**config.mk**
```make
export PLATFORM = asap7
export DESIGN_NAME = icache_direct
export DESIGN_NICKNAME = d
export VERILOG_FILES = /design/src/rtl/lc3b_types.sv /design/src/rtl/icache_array.sv /design/src/rtl/icache_direct.sv
export SDC_FILE = /design/constraint.sdc
export NUM_CORES = 1
export LEC_CHECK = 0
export CAP_MARGIN = 20
export CORE_UTILIZATION = 47
export CORNER = BC
export DETAILED_ROUTE_END_ITERATION = 12
export DONT_BUFFER_PORTS = 1
export PLACE_DENSITY = 0.7
export RECOVER_POWER = 50
export SETUP_SLACK_MARGIN = 10.0
export SLEW_MARGIN = 10
export SYNTH_ARGS = -nofsm -noshare
export SYNTH_HDL_FRONTEND = slang
export SYNTH_SLANG_ARGS = --single-unit
export TNS_END_PERCENT = 20
```
**constraint.sdc**
```tcl
# times in ps, capacitances in fF
create_clock -name clk -period 682 [get_ports clk]
set_input_delay 34.1 -clock clk [delete_from_list [all_inputs] [get_ports clk]]
set_output_delay 34.1 -clock clk [all_outputs]
set_load 3 [all_outputs]
```
**src/rtl/lc3b_types.sv**
```systemverilog
// Shared LC-3b types plus the instruction-cache geometry
// and FSM state encoding.
package lc3b_types;

   typedef logic [15:0]  lc3b_word;
   typedef logic [127:0] lc3b_data;

   localparam int ICACHE_SETS        = 8;
   localparam int ICACHE_OFFSET_BITS = 4;
   localparam int ICACHE_INDEX_BITS  = $clog2(ICACHE_SETS);
   localparam int ICACHE_TAG_BITS    =
      16 - ICACHE_OFFSET_BITS - ICACHE_INDEX_BITS;

   typedef logic [ICACHE_TAG_BITS-1:0]    lc3b_icache_tag;
   typedef logic [ICACHE_INDEX_BITS-1:0]  lc3b_icache_index;
   typedef logic [ICACHE_OFFSET_BITS-1:0] lc3b_icache_offset;

   typedef enum logic {
      LOOKUP,
      REFILL
   } icache_state_t;

endpackage

```
**src/rtl/icache_array.sv**
```systemverilog
// Valid/tag/data storage for the direct-mapped icache:
// async read port, sync write port, valid bits cleared on rst.
module icache_array
   import lc3b_types::*;
#(
   parameter int NUM_SETS = ICACHE_SETS,
   parameter int TAG_W    = ICACHE_TAG_BITS,
   parameter int IDX      = $clog2(NUM_SETS)
) (
   input  logic             clk,
   input  logic             rst,
   input  logic [IDX-1:0]   rd_index,
   output logic             rd_valid,
   output logic [TAG_W-1:0] rd_tag,
   output lc3b_data         rd_data,
   input  logic             wr_en,
   input  logic [IDX-1:0]   wr_index,
   input  logic [TAG_W-1:0] wr_tag,
   input  lc3b_data         wr_data
);

   logic [NUM_SETS-1:0] valid_q;
   logic [TAG_W-1:0]    tag_q  [NUM_SETS];
   lc3b_data            data_q [NUM_SETS];

   always_ff @(posedge clk) begin
      if (rst) begin
         valid_q <= '0;
      end else if (wr_en) begin
         valid_q[wr_index] <= 1'b1;
      end
   end

   // Tag and data are qualified by valid, so they need no reset.
   always_ff @(posedge clk) begin
      if (!rst && wr_en) begin
         tag_q[wr_index]  <= wr_tag;
         data_q[wr_index] <= wr_data;
      end
   end

   assign rd_valid = valid_q[rd_index];
   assign rd_tag   = tag_q[rd_index];
   assign rd_data  = data_q[rd_index];

endmodule

```
**src/rtl/icache_direct.sv**
```systemverilog
// Direct-mapped read-only instruction cache: same-cycle hits,
// misses stall fetch while a line is refilled over stb/cyc/ack.
module icache_direct
   import lc3b_types::*;
#(
   parameter int NUM_SETS    = ICACHE_SETS,
   parameter int OFFSET_BITS = ICACHE_OFFSET_BITS
) (
   input  logic     clk,
   input  logic     rst,
   input  lc3b_word imem_address,
   input  logic     imem_action_stb,
   input  logic     imem_action_cyc,
   output lc3b_data imem_rdata,
   output logic     imem_resp,
   output lc3b_word pmem_address,
   output logic     pmem_stb,
   output logic     pmem_cyc,
   input  lc3b_data pmem_rdata,
   input  logic     pmem_ack
);

   localparam int IDX   = $clog2(NUM_SETS);
   localparam int TAG_W = 16 - OFFSET_BITS - IDX;
   localparam lc3b_word LINE_MASK =
      16'hFFFF << OFFSET_BITS;

   icache_state_t    state_q;
   lc3b_word         miss_addr;
   logic             stb_q;
   logic             request;
   logic             hit;
   logic             fill;
   logic [IDX-1:0]   index;
   logic [TAG_W-1:0] tag;
   logic             set_valid;
   logic [TAG_W-1:0] set_tag;

   assign index   = imem_address[OFFSET_BITS+IDX-1:OFFSET_BITS];
   assign tag     = imem_address[15:OFFSET_BITS+IDX];
   assign request = imem_action_stb & imem_action_cyc;
   assign hit     = request & set_valid & (set_tag == tag);
   assign fill    = (state_q == REFILL) & pmem_ack & ~rst;

   icache_array #(
      .NUM_SETS (NUM_SETS),
      .TAG_W    (TAG_W)
   ) u_array (
      .clk      (clk),
      .rst      (rst),
      .rd_index (index),
      .rd_valid (set_valid),
      .rd_tag   (set_tag),
      .rd_data  (imem_rdata),
      .wr_en    (fill),
      .wr_index (miss_addr[OFFSET_BITS+IDX-1:OFFSET_BITS]),
      .wr_tag   (miss_addr[15:OFFSET_BITS+IDX]),
      .wr_data  (pmem_rdata)
   );

   always_ff @(posedge clk) begin
      if (rst) begin
         state_q   <= LOOKUP;
         miss_addr <= '0;
         stb_q     <= 1'b0;
      end else begin
         unique case (state_q)
            LOOKUP: begin
               if (request && !hit) begin
                  miss_addr <= imem_address & LINE_MASK;
                  stb_q     <= 1'b1;
                  state_q   <= REFILL;
               end
            end
            REFILL: begin
               if (pmem_ack) begin
                  stb_q   <= 1'b0;
                  state_q <= LOOKUP;
               end
            end
         endcase
      end
   end

   // Gate with rst so a reset cycle never reports a hit or a bus request.
   assign imem_resp    = hit & (state_q == LOOKUP) & ~rst;
   assign pmem_stb     = stb_q & ~rst;
   assign pmem_cyc     = stb_q & ~rst;
   assign pmem_address = miss_addr;

endmodule

```
==> results by group, run 1 <==
Outcome
  • Status: complete, but fails checks
  • Failing checks: capacitance limit, slew limit, setup timing

Timing
  • Slew headroom: -239%
  • Worst setup margin: -75.0 ps
  • Setup-failing EPs final: 20
  • Pins Over Slew Limit: 751
  • Final hold vios: 0
  • Worst Skew: 13.2 ps
  • Fin crit period: about 760 ps
  • Worst slew pin tran: about 1100 ps
  • Unrepaired setup endpoints after global routing: false
  • Final period util: 111%
  • Fmax achieved: between 1 and 1.5 GHz
  • TNS Setup: -1155 ps

GRT
  • Grt total ovfl: 0
  • GRT Total Usage: 11.5%
  • GR Util M3: 23.2%
  • Global-route wire length before repair: around 26 mm
  • Number of global-route vias before repair: roughly 48000
  • GR Util M2: 28.2%
  • Largest net degree at the start of global routing: approximately 190
  • Global route hottest layer: M2
  • Grt M4 use: roughly 2.8%

Finish
  • Proportion of layout cells with a drive suffix above 1: a little under a third
  • Design area: approximately 810 µm²
  • Ant. Diodes: 0
  • Area Growth Syn to Fin: 9.94%
  • Final Net Count: about 6600
  • Fill count: approximately 7600

Clock tree
  • Clock Sinks: ~1100
  • Clock latency on the worst-skew pair: 86 ps
  • Clock transition at the registers of the reported paths: 20 ps
  • Setup Fix Bufs, Post-CTS: 0
  • H-tree levels: 2
  • CTS tree: done
  • Root buf cell: BUFx8
  • Total CTS buffers: 56
  • Clock buffer depth: 3

Critical path
  • CP delay by family, top: compound AO/OA/AOI/OAI gates
  • Critical path arrival: 723 ps
  • CP Launch Type: input pin
  • CP max-delay cell: OA211x2
  • Worst Path Buf+Inv: 1
  • Slowest stage delay, CP: ~220 ps
  • Flop-to-flop setup slack: roughly 130 ps
  • Crit. End Element: primary output
  • Crit Path Category: input pin to primary output
  • Cell chain of the critical path: BUFx24 -> OA211x2 -> OR3x1 -> OA21x2
  • CP Max Fanout: 190
  • CP Data Required Time: 648 ps

Logic synthesis
  • Syn Area/Cell: 0.123 µm²
  • Register area share after synthesis: between 40 and 50%
  • Synthesis-stage register bit count: around 1100
  • Post-synth top area cell: DFFHQNx1
  • Mapped Cells: between 5000 and 6000
  • Async set-or-reset flop fraction in the synthesized netlist: 0%
  • Synth warnings: 1
  • Yosys cell types: 32
  • Top FF cell, synth: DFFHQNx1
  • Share of the synthesized area in the top cell type: 44.2%
  • Most frequent cell after synthesis: AO21x1
  • Post-Syn Area: 738 µm²
  • Synth area leaders: DFFHQNx1 44%, AO21x1 15%, NOR2x1 7.8%, OA211x2 6.6%, NAND2x1 5.7%
  • Top cells by count, synth: 1301 x AO21x1, 1118 x DFFHQNx1, 657 x NOR2x1

Power and ir drop
  • Part of the power in registers: about half
  • VDD IR-drop max: 3600 µV
  • Sw Ratio: between 20% and 30%
  • Clock Power Share: 32.5%
  • Pwr dens: between 7000 and 8000 nW/µm²
  • Lkg Pwr: between 500 and 600 nW
  • Psw: 0.00146 W
  • Internal power: 0.00441 W
  • Comb pwr share: roughly 17%

Floorplanning
  • I/O pin count: 296
  • Row count: roughly 150
  • Die area: about 1700 µm²
  • Initial Util: 47.3%
  • Core Footprint: ~1600 µm²
  • Die W: between 40 and 50 µm
  • Die Y-Extent: approximately 42 µm

Placement
  • Dpl hpwl: 8.75 mm
  • IO buf count: 0
  • Placer Congestion: approximately 0.54
  • Placed cell area: ~700 µm²

Routing
  • Post-DR vias/cell: ~7.8
  • WL M4: 1.98 mm
  • DRC Markers: 0
  • Wire length on M2: between 6 and 7 mm
  • Wire length on M3: 8.18 mm
  • TritonRoute pass-1 iters: 6
  • Final antenna-violating net count: 0
  • DRT Wirelength: ~17 mm
  • Routed WL per cell: 2.50 µm
  • Initial DRC Count: 1168
  • Via count: between 50000 and 60000

Job
  • Max Cap Viol: 9

Min path
  • Tightest Hold Check Type: input pin to flop
## sequential cells by signal, indices dropped and copies added, names as in the netlist
signal           count
u_array.valid_q      8
stb_q                1
u_array.data_q    1024
pmem_address        12
state_q              1
u_array.tag_q       72
## power by group through the flow
stage	clock network (W)	registers, W	logic (W)
4_1_cts	0.00192	0.00297	0.000975
3_3_place_gp	0	0.00305	0.000800
2_1_floorplan	0	0.00304	0.000762
5_1_grt	0.00198	0.00297	0.00103
3_5_place_dp	0	0.00305	0.000806
6_report	0.00191	0.00296	0.00100
## worst register-to-register path: cells and delay by family, from the launching register on
kind	cells	stage delay (ps)
compound gates	1	19
buf+inv	2	106
flops	1	46
simple gates	4	372
## per-layer routing
layer  up-vias  part of all wire [%]
M7           -                 0.017
M6           4                     0
M5           4                   2.4
M4         334                    11
M3        3296                    47
M2       29700                    39
M1       20800                     -
## logic make-up (layout without fill, tap and decap cells)
group | after synthesis | count (layout) | share of synthesized area, %
flip-flops | 1118 | 1118 | 44.2
buffers and inverters | 1058 | 1614 | 8.39
other | 1 | 4 | 0.00593
AND/OR/NAND/NOR | 1835 | 1835 | 21.8
AO/OA/AOI/OAI | 1959 | 1959 | 25.4
XOR/XNOR | 7 | 7 | 0.154
## timing repair
item / CTS / global route
hold endpoints to repair: 1053 / 1
gates resized for setup: 0 / 0
hold buffers: 895 / 1
## stage by stage
step	power, W	util (%)	cells	setup slack, ps	hold slack (ps)
after global placement	0.00385	46.1	5903	285	31.8
after CTS	0.00586	52.0	6900	282	0.0186
after global routing	0.00598	52.0	6903	125	1.26
final	0.00587	52.0	6903	-75.0	7.64
after floorplan	0.00380	-	5981	416	35.7
after detailed placement	0.00386	46.1	5903	283	32.1
## final timing paths
kind,startpoint,end,cells past startpoint
worst min-delay path,pmem_rdata[122],u_array.data_q[2][122]$_DFFE_PP_,5
worst max-delay path,imem_address[5],imem_rdata[32],4
worst max register to register,state_q$_SDFF_PP0_,u_array.data_q[2][65]$_DFFE_PP_,7
worst min register to register,u_array.valid_q[3]$_SDFFE_PP0P_,u_array.valid_q[3]$_SDFFE_PP0P_,1
## layout by cell type, fill, tap and decap left out, drive strengths merged, types with 138 or more instances in the layout
master,count
BUF,1038
AND2,266
DFFHQN,1118
OA21,204
AO21,1310
OA211,417
OR3,138
AND3,274
INV,571
NOR2,657
NAND2,484
## cell type report
| class | count | area, µm² | share of cell area, % |
|---|---|---|---|
| clock buffer | 89 | 24.1 | 2.97 |
| clock inverter | 13 | 2.36 | 0.291 |
| multi-input combinational | 3801 | 350 | 43.1 |
| timing repair buffer | 949 | 73.2 | 9.03 |
| sequential | 1118 | 326 | 40.2 |
| tap | 366 | 10.7 | 1.32 |
| tie | 4 | 0.175 | 0.0216 |
| inverter | 563 | 24.7 | 3.05 |
(Power assumes the default switching activity.)
==> run 2: changes to the inputs <==
--- a/config.mk
+++ b/config.mk
@@ -8,6 +8,7 @@
 export CAP_MARGIN = 20
 export CORE_UTILIZATION = 47
 export CORNER = BC
+export CTS_BUF_LIST = BUFx16f_ASAP7_75t_R
 export DETAILED_ROUTE_END_ITERATION = 12
 export DONT_BUFFER_PORTS = 1
 export PLACE_DENSITY = 0.7
==> results by group, run 2 (synthesis results as in run 1) <==
Outcome
  • Status: complete, but fails checks (unchanged)
  • Failing checks: capacitance limit, slew limit (was capacitance limit, slew limit, setup timing)

GRT
  • GR Util M2: 28.5% (was 28.2%)
  • Grt total ovfl: 0 (unchanged)
  • GRT Total Usage: 11.5% (about the same)
  • Number of global-route vias before repair: 47700 (was 48400)
  • Global route hottest layer: M2 (unchanged)
  • Global-route wire length before repair: 26.0 mm (was 26.1 mm)
  • GR Util M3: 23.0% (was 23.2%)
  • Grt M4 use: 2.65% (was 2.80%)
  • Largest net degree at the start of global routing: 191 (unchanged)

Routing
  • TritonRoute pass-1 iters: 7 (was 6)
  • WL M4: 2.03 mm (was 1.98 mm)
  • Initial DRC Count: 1106 (was 1168)
  • Wire length on M2: 6.66 mm (about the same)
  • DRC Markers: 0 (unchanged)
  • Final antenna-violating net count: 0 (unchanged)
  • Wire length on M3: 8.10 mm (was 8.18 mm)
  • Post-DR vias/cell: 7.89 (was 7.84)
  • Via count: 53600 (was 54100)
  • Routed WL per cell: 2.53 µm (was 2.50 µm)
  • DRT Wirelength: 17.2 mm (about the same)

Finish
  • Fill count: 7709 (was 7607)
  • Core Util, Final: 51.3% (was 52.0%)
  • Register area: 326 µm² (unchanged)
  • Ant. Diodes: 0 (unchanged)
  • Proportion of layout cells with a drive suffix above 1: 28.7% (was 30.1%)
  • Area occupied by multi-input gates: 350 µm² (unchanged)
  • Final Net Count: 6527 (was 6642)
  • Most flops, register: u_array.data_q (unchanged)
  • Max reg flops: 1024 (unchanged)
  • Area Growth Syn to Fin: 8.55% (was 9.94%)
  • Non-filler instance count after layout: 6788 (was 6903)
  • Commonest cells after routing, fill and taps aside: 1301 x AO21x1, 1118 x DFFHQNx1, 800 x BUFx2, 657 x NOR2x1, 568 x INVx1 (was 1301 x AO21x1, 1118 x DFFHQNx1, 920 x BUFx2, 657 x NOR2x1, 561 x INVx1)
  • Commonest non-fill, non-tap cell in the layout: AO21x1 (unchanged)

Clock tree
  • Clock transition at the registers of the reported paths: 15 ps (was 20 ps)
  • Total CTS buffers: 56 (unchanged)
  • CTS resizes: 0 (unchanged)
  • Clock Sinks: 1118 (unchanged)
  • H-tree levels: 2 (unchanged)
  • Clock buffer depth: 3 (unchanged)
  • CTS tree: done (unchanged)
  • Root buf cell: BUFx16f (was BUFx8)
  • Clock latency on the worst-skew pair: 74 ps (was 86 ps)

Power and ir drop
  • Final Power: 0.00571 W (was 0.00587 W)
  • VDD IR-drop max: 3160 µV (was 3600 µV)
  • Comb pwr share: 17.1% (about the same)
  • Part of the power in registers: 51.9% (was 50.4%)
  • Psw: 0.00147 W (was 0.00146 W)
  • Internal power: 0.00425 W (was 0.00441 W)
  • Sw Ratio: 25.7% (was 24.8%)
  • Pwr dens: 7130 nW/µm² (was 7240 nW/µm²)
  • Lkg Pwr: 535 nW (was 543 nW)
  • Clock Power Share: 31.1% (was 32.5%)

Critical path
  • Worst Reg2Reg Path Length in Cells: 7 (unchanged)
  • CP Data Required Time: 746 ps (was 648 ps)
  • CP Launch Point: state_q$_SDFF_PP0_ (was imem_address[5])
  • CP Max Fanout: 72 (was 190)
  • Crit Path Category: flop to flop (was input pin to primary output)
  • Worst Setup EP: u_array.data_q[2][65]$_DFFE_PP_ (was imem_rdata[32])
  • Critical path arrival: 611 ps (was 723 ps)
  • Critical R2R Capture: u_array.data_q[2][65]$_DFFE_PP_ (unchanged)
  • CP Launch Type: flop (was input pin)
  • Flop-to-flop setup slack: 135 ps (was 131 ps)
  • Crit. End Element: flop (was primary output)
  • Launch point of the worst reg-to-reg path: state_q$_SDFF_PP0_ (unchanged)

Job
  • Max Cap Viol: 8 (was 9)

Timing
  • Fmax achieved: 1.83 GHz (was 1.32 GHz)
  • Setup-failing EPs final: 0 (was 20)
  • Worst Skew: 12.4 ps (was 13.2 ps)
  • Unrepaired setup endpoints after global routing: false (unchanged)
  • Fin crit period: 547 ps (was 757 ps)
  • Pins Over Slew Limit: 586 (was 751)
  • Worst slew pin tran: 555 ps (was 1085 ps)
  • Slew headroom: -73.6% (was -239%)
  • TNS Setup: 0 ps (was -1155 ps)
  • Hold WS: 9.54 ps (was 7.64 ps)
  • Final hold vios: 0 (unchanged)
  • Final period util: 80.2% (was 111%)

Floorplanning
  • Die area: 1730 µm² (unchanged)
  • Die W: 41.6 µm (unchanged)
  • Row count: 146 (unchanged)
  • Die Y-Extent: 41.6 µm (unchanged)
  • Initial Util: 47.3% (unchanged)
  • I/O pin count: 296 (unchanged)
  • Core Footprint: 1560 µm² (unchanged)

Placement
  • IO buf count: 0 (unchanged)
  • Placer Congestion: 0.543 (unchanged)
  • Dpl hpwl: 8.75 mm (unchanged)
  • Cells after DPL: 5903 (unchanged)

Min path
  • Tightest Hold Check Type: input pin to flop (unchanged)
run 2: cell count changes in the layout (fill, tap and decap cells not counted):
| cell | delta |
|---|---|
| BUFx12 | -10 |
| BUFx2 | -120 |
| BUFx4f | -9 |
| INVx2 | +19 |
| INVx1 | +7 |
| BUFx8 | -5 |
| BUFx24 | -5 |
| BUFx16f | +12 |
| BUFx3 | -4 |
run 2: critical path: stages, from the launching register on:
cell	delay [ps]
DFFHQNx1	45
NOR2x1	16
AND3x4	52
AND3x1	225
BUFx2	85
NOR2x1	19
AO21x1	19
BUFx2	14
run 2: worst min path at each step:
stage	startpoint	to	slack (ps)	depth (start not counted)
floorplan	u_array.valid_q[3]$_SDFFE_PP0P_	u_array.valid_q[3]$_SDFFE_PP0P_	36	1
global placement	rst	u_array.valid_q[2]$_SDFFE_PP0P_	32	1
detailed placement	rst	u_array.valid_q[2]$_SDFFE_PP0P_	32	1
CTS	pmem_rdata[39]	u_array.data_q[2][39]$_DFFE_PP_	0.04	4
global route	pmem_rdata[39]	u_array.data_q[2][39]$_DFFE_PP_	2	4
finish	pmem_rdata[39]	u_array.data_q[2][39]$_DFFE_PP_	10	4
run 2: timing repair:
action	CTS	global route
setup buffers	0	0
hold buffers	779	0
hold endpoints to repair	1042	0
run 2: layout make-up:
| type | count | share of cell area, % |
|---|---|---|
| flip-flops and latches | 1118 | 40.7 |
| inverters | 563 | 3.08 |
| well taps | 366 | 1.33 |
| multi-input cells | 3801 | 43.7 |
| repair buffers | 834 | 8.16 |
| clock buffers | 63 | 2.52 |
| clock inverters | 39 | 0.472 |
| tie cells | 4 | 0.0219 |
run 2: metal layers:
layer / vias up / part of all wire [%]
M7: - / 0
M6: 0 / 0
M5: 2 / 2.3
M4: 308 / 12
M3: 3302 / 47
M2: 29400 / 39
M1: 20600 / -
run 2: through the flow:
stage               setup slack [ps]  area [µm²]
global route                     128         801
floorplan                        416         738
CTS                              283         801
detailed placement               283         720
finish                           135         801
global placement                 285         720
run 2: power groups by stage:
stage / Clock, W / Combinational [W] / Sequential [W]
final: 0.00177 / 0.000975 / 0.00296
after global routing: 0.00185 / 0.00102 / 0.00297
after CTS: 0.00178 / 0.000958 / 0.00297
after detailed placement: 0 / 0.000806 / 0.00305
after global placement: 0 / 0.000800 / 0.00305
after floorplan: 0 / 0.000762 / 0.00304
==> run 3: changes to the inputs <==
--- a/config.mk
+++ b/config.mk
@@ -5,6 +5,7 @@
 export SDC_FILE = /design/constraint.sdc
 export NUM_CORES = 1
 export LEC_CHECK = 0
+export ABC_AREA = 1
 export CAP_MARGIN = 20
 export CORE_UTILIZATION = 47
 export CORNER = BC
==> constraint.sdc (replaced) <==
# times in ps, capacitances in fF
create_clock -name clk -period 520 [get_ports clk]
set_input_delay 26 -clock clk [delete_from_list [all_inputs] [get_ports clk]]
set_output_delay 26 -clock clk [all_outputs]
set_load 3 [all_outputs]
==> results by group, run 3 <==
Finish
  • Ant. Diodes: 0 (unchanged)
  • Proportion of layout cells with a drive suffix above 1: 18.4% (was 28.7%)
  • Core Util, Final: 52.2% (was 51.3%)
  • Max reg flops: 1024 (unchanged)
  • Area Growth Syn to Fin: 10.2% (was 8.55%)
  • Fill count: 7369 (was 7709)
  • Commonest cells after routing, fill and taps aside: 2377 x AO21x1, 1160 x NOR2x1, 1118 x DFFHQNx1, 946 x BUFx2, 168 x NAND2x1 (was 1301 x AO21x1, 1118 x DFFHQNx1, 800 x BUFx2, 657 x NOR2x1, 568 x INVx1)
  • Final Net Count: 6249 (was 6527)
  • Area occupied by multi-input gates: 344 µm² (was 350 µm²)
  • Commonest non-fill, non-tap cell in the layout: AO21x1 (unchanged)
  • Most flops, register: u_array.data_q (unchanged)
  • Register area: 326 µm² (unchanged)

Placement
  • Dpl ws: 114 ps (was 283 ps)
  • Placer Congestion: 0.540 (was 0.543)
  • Dpl hpwl: 8.45 mm (was 8.75 mm)
  • IO buf count: 0 (unchanged)

Min path
  • WHS Path Cells: 5 (was 4)
  • Tightest Hold Check Type: input pin to flop (unchanged)
  • Min-Delay Startpoint: imem_address[6] (was pmem_rdata[39])

Power and ir drop
  • Final Power: 0.00828 W (was 0.00571 W)
  • Pwr dens: 10600 nW/µm² (was 7130 nW/µm²)
  • VDD IR-drop max: 4650 µV (was 3160 µV)
  • Lkg Pwr: 465 nW (was 535 nW)

Outcome
  • Status: complete, but fails checks (unchanged)
  • Failing checks: capacitance limit, slew limit (unchanged)

Routing
  • DRC Markers: 0 (unchanged)
  • DRT Wirelength: 15.4 mm (was 17.2 mm)
  • Via count: 49800 (was 53600)
  • TritonRoute pass-1 iters: 4 (was 7)
  • Post-DR vias/cell: 7.66 (was 7.89)
  • Routed WL per cell: 2.36 µm (was 2.53 µm)
  • Final antenna-violating net count: 0 (unchanged)
  • Initial DRC Count: 1082 (was 1106)

Timing
  • Final hold vios: 0 (unchanged)
  • TNS Setup: 0 ps (unchanged)
  • Worst slew pin tran: 402 ps (was 555 ps)
  • Slew headroom: -25.8% (was -73.6%)
  • Setup-failing EPs final: 0 (unchanged)
  • Pins Over Slew Limit: 90 (was 586)
  • Worst Skew: 11.3 ps (was 12.4 ps)
  • Worst setup margin: 65.2 ps (was 135 ps)
  • Unrepaired setup endpoints after global routing: false (unchanged)
  • Final period util: 87.5%
  • Fmax achieved: roughly 2.2 GHz
  • Fin crit period: approximately 450 ps

Critical path
  • CP Data Required Time: 494 ps (was 746 ps)
  • Launch point of the worst reg-to-reg path: pmem_address[5]$_SDFFE_PP0P_ (was state_q$_SDFF_PP0_)
  • Crit Path Category: input pin to primary output (was flop to flop)
  • Crit. End Element: primary output (was flop)
  • Worst Reg2Reg Path Length in Cells: 7 (unchanged)
  • Critical path arrival: 429 ps (was 611 ps)
  • CP Launch Point: imem_address[4] (was state_q$_SDFF_PP0_)
  • CP Launch Type: input pin (was flop)
  • CP Max Fanout: 105 (was 72)

Floorplanning
  • Die W: 40.8 µm (was 41.6 µm)
  • Die area: 1670 µm² (was 1730 µm²)
  • Die Y-Extent: 40.8 µm (was 41.6 µm)
  • Core Footprint: 1500 µm² (was 1560 µm²)
  • I/O pin count: 296 (unchanged)
  • Initial Util: 47.3% (about the same)
  • Row count: 143 (was 146)

GRT
  • GRT Total Usage: 10.8% (was 11.5%)
  • Number of global-route vias before repair: 45500 (was 47700)
  • Grt total ovfl: 0 (unchanged)
  • Largest net degree at the start of global routing: 175 (was 191)
  • Global-route wire length before repair: 23.7 mm (was 26.0 mm)

Logic synthesis
  • Synthesis-stage register bit count: 1118 (unchanged)
  • Post-Syn Area: 708 µm² (was 738 µm²)
  • Register area share after synthesis: 46.0% (was 44.2%)
  • Synth warnings: 1 (unchanged)
  • Synth area leaders: DFFHQNx1 46%, AO21x1 29%, NOR2x1 14%, BUFx2 4.7%, NAND2x1 2.1% (was DFFHQNx1 44%, AO21x1 15%, NOR2x1 7.8%, OA211x2 6.6%, NAND2x1 5.7%)
  • Syn Area/Cell: 0.128 µm² (was 0.123 µm²)
  • Mapped Cells: 5524 (was 5978)
  • Yosys cell types: 25 (was 32)
  • Top cells by count, synth: 2377 x AO21x1, 1160 x NOR2x1, 1118 x DFFHQNx1 (was 1301 x AO21x1, 1118 x DFFHQNx1, 657 x NOR2x1)
  • Async set-or-reset flop fraction in the synthesized netlist: 0% (unchanged)
  • Share of the synthesized area in the top cell type: 46.0% (was 44.2%)
  • Most frequent cell after synthesis: AO21x1 (unchanged)
  • Post-synth top area cell: DFFHQNx1 (unchanged)
  • Top FF cell, synth: DFFHQNx1 (unchanged)

Clock tree
  • CTS tree: done (unchanged)
  • Clock buffer depth: 3 (unchanged)
  • Clock latency on the worst-skew pair: 73 ps (was 74 ps)
  • H-tree levels: 2 (unchanged)
  • Root buf cell: BUFx16f (unchanged)
  • Clock Sinks: 1118 (unchanged)
  • CTS resizes: 0 (unchanged)
  • Total CTS buffers: 56 (unchanged)
  • Clock transition at the registers of the reported paths: 17 ps (was 15 ps)

Job
  • Max Cap Viol: 1 (was 8)
[run 3: cell count changes after synthesis, sizes merged, moves of 269 or more]
cell,delta
NAND2,-316
INV,-509
AO21,+1067
OA211,-417
AND3,-269
NOR2,+510
[run 3: final timing paths]
| kind | end | slack (ps) |
|---|---|---|
| worst min register to register | u_array.valid_q[1]$_SDFFE_PP0P_ | 47 |
| worst max register to register | u_array.data_q[4][75]$_DFFE_PP_ | 124 |
| worst max-delay path | imem_rdata[101] | 65 |
| worst min-delay path | pmem_address[6]$_SDFFE_PP0P_ | 5 |
[run 3: layout make-up]
class                      instances  area share, %
multi-input combinational       3877           44.0
sequential                      1118           41.8
timing repair buffer             989           9.60
clock buffer                      62           2.55
tap                              358           1.34
clock inverter                    41          0.377
inverter                          54          0.332
tie                                4         0.0224
[run 3: logic make-up after synthesis]
logic type      Yosys count  share of synthesized area, %
buf+inv                 528                          5.45
compound gates         2494                          31.3
simple gates           1382                          17.2
other cells               1                       0.00617
flops                  1118                          46.0
xor+xnor                  1                        0.0226
[run 3: through the flow]
stage,hold WS [ps],cell area [µm²],std cells
2_1_floorplan,29.0,709,5527
3_3_place_gp,21.2,696,5531
3_5_place_dp,21.3,696,5531
4_1_cts,0.0790,782,6500
5_1_grt,5.45,781,6503
6_report,5.09,781,6503
[run 3: power breakdown]
part	total, W	switching, W	internal, W
sequential	0.00433	0.000320	0.00401
combinational	0.00166	0.000674	0.000981
clock	0.00229	0.00116	0.00112
total	0.00828	0.00216	0.00612
[run 3: routing by layer]
metal	vias up	track usage (%)	routed length, µm
M1	19800	-	-
M2	27100	26.6	6140
M3	2738	21.6	7220
M4	244	2.68	1680
M5	0	1.58	335
M6	0	0	0
M7	-	0	0
[run 3: critical path, stage by stage]
cell and delay (ps):
BUFx2 13, BUFx24 21, BUFx16f 28, INVx11 37, BUFx16f 35, BUFx3 61, AO21x1 28, AO21x1 16
AO21x1 16, NAND2x1 19
[run 3: timing repair]
item | CTS | global route
hold buffers | 866 | 0
endpoints found under the hold margin | 1046 | 0
setup buffers | 0 | 0
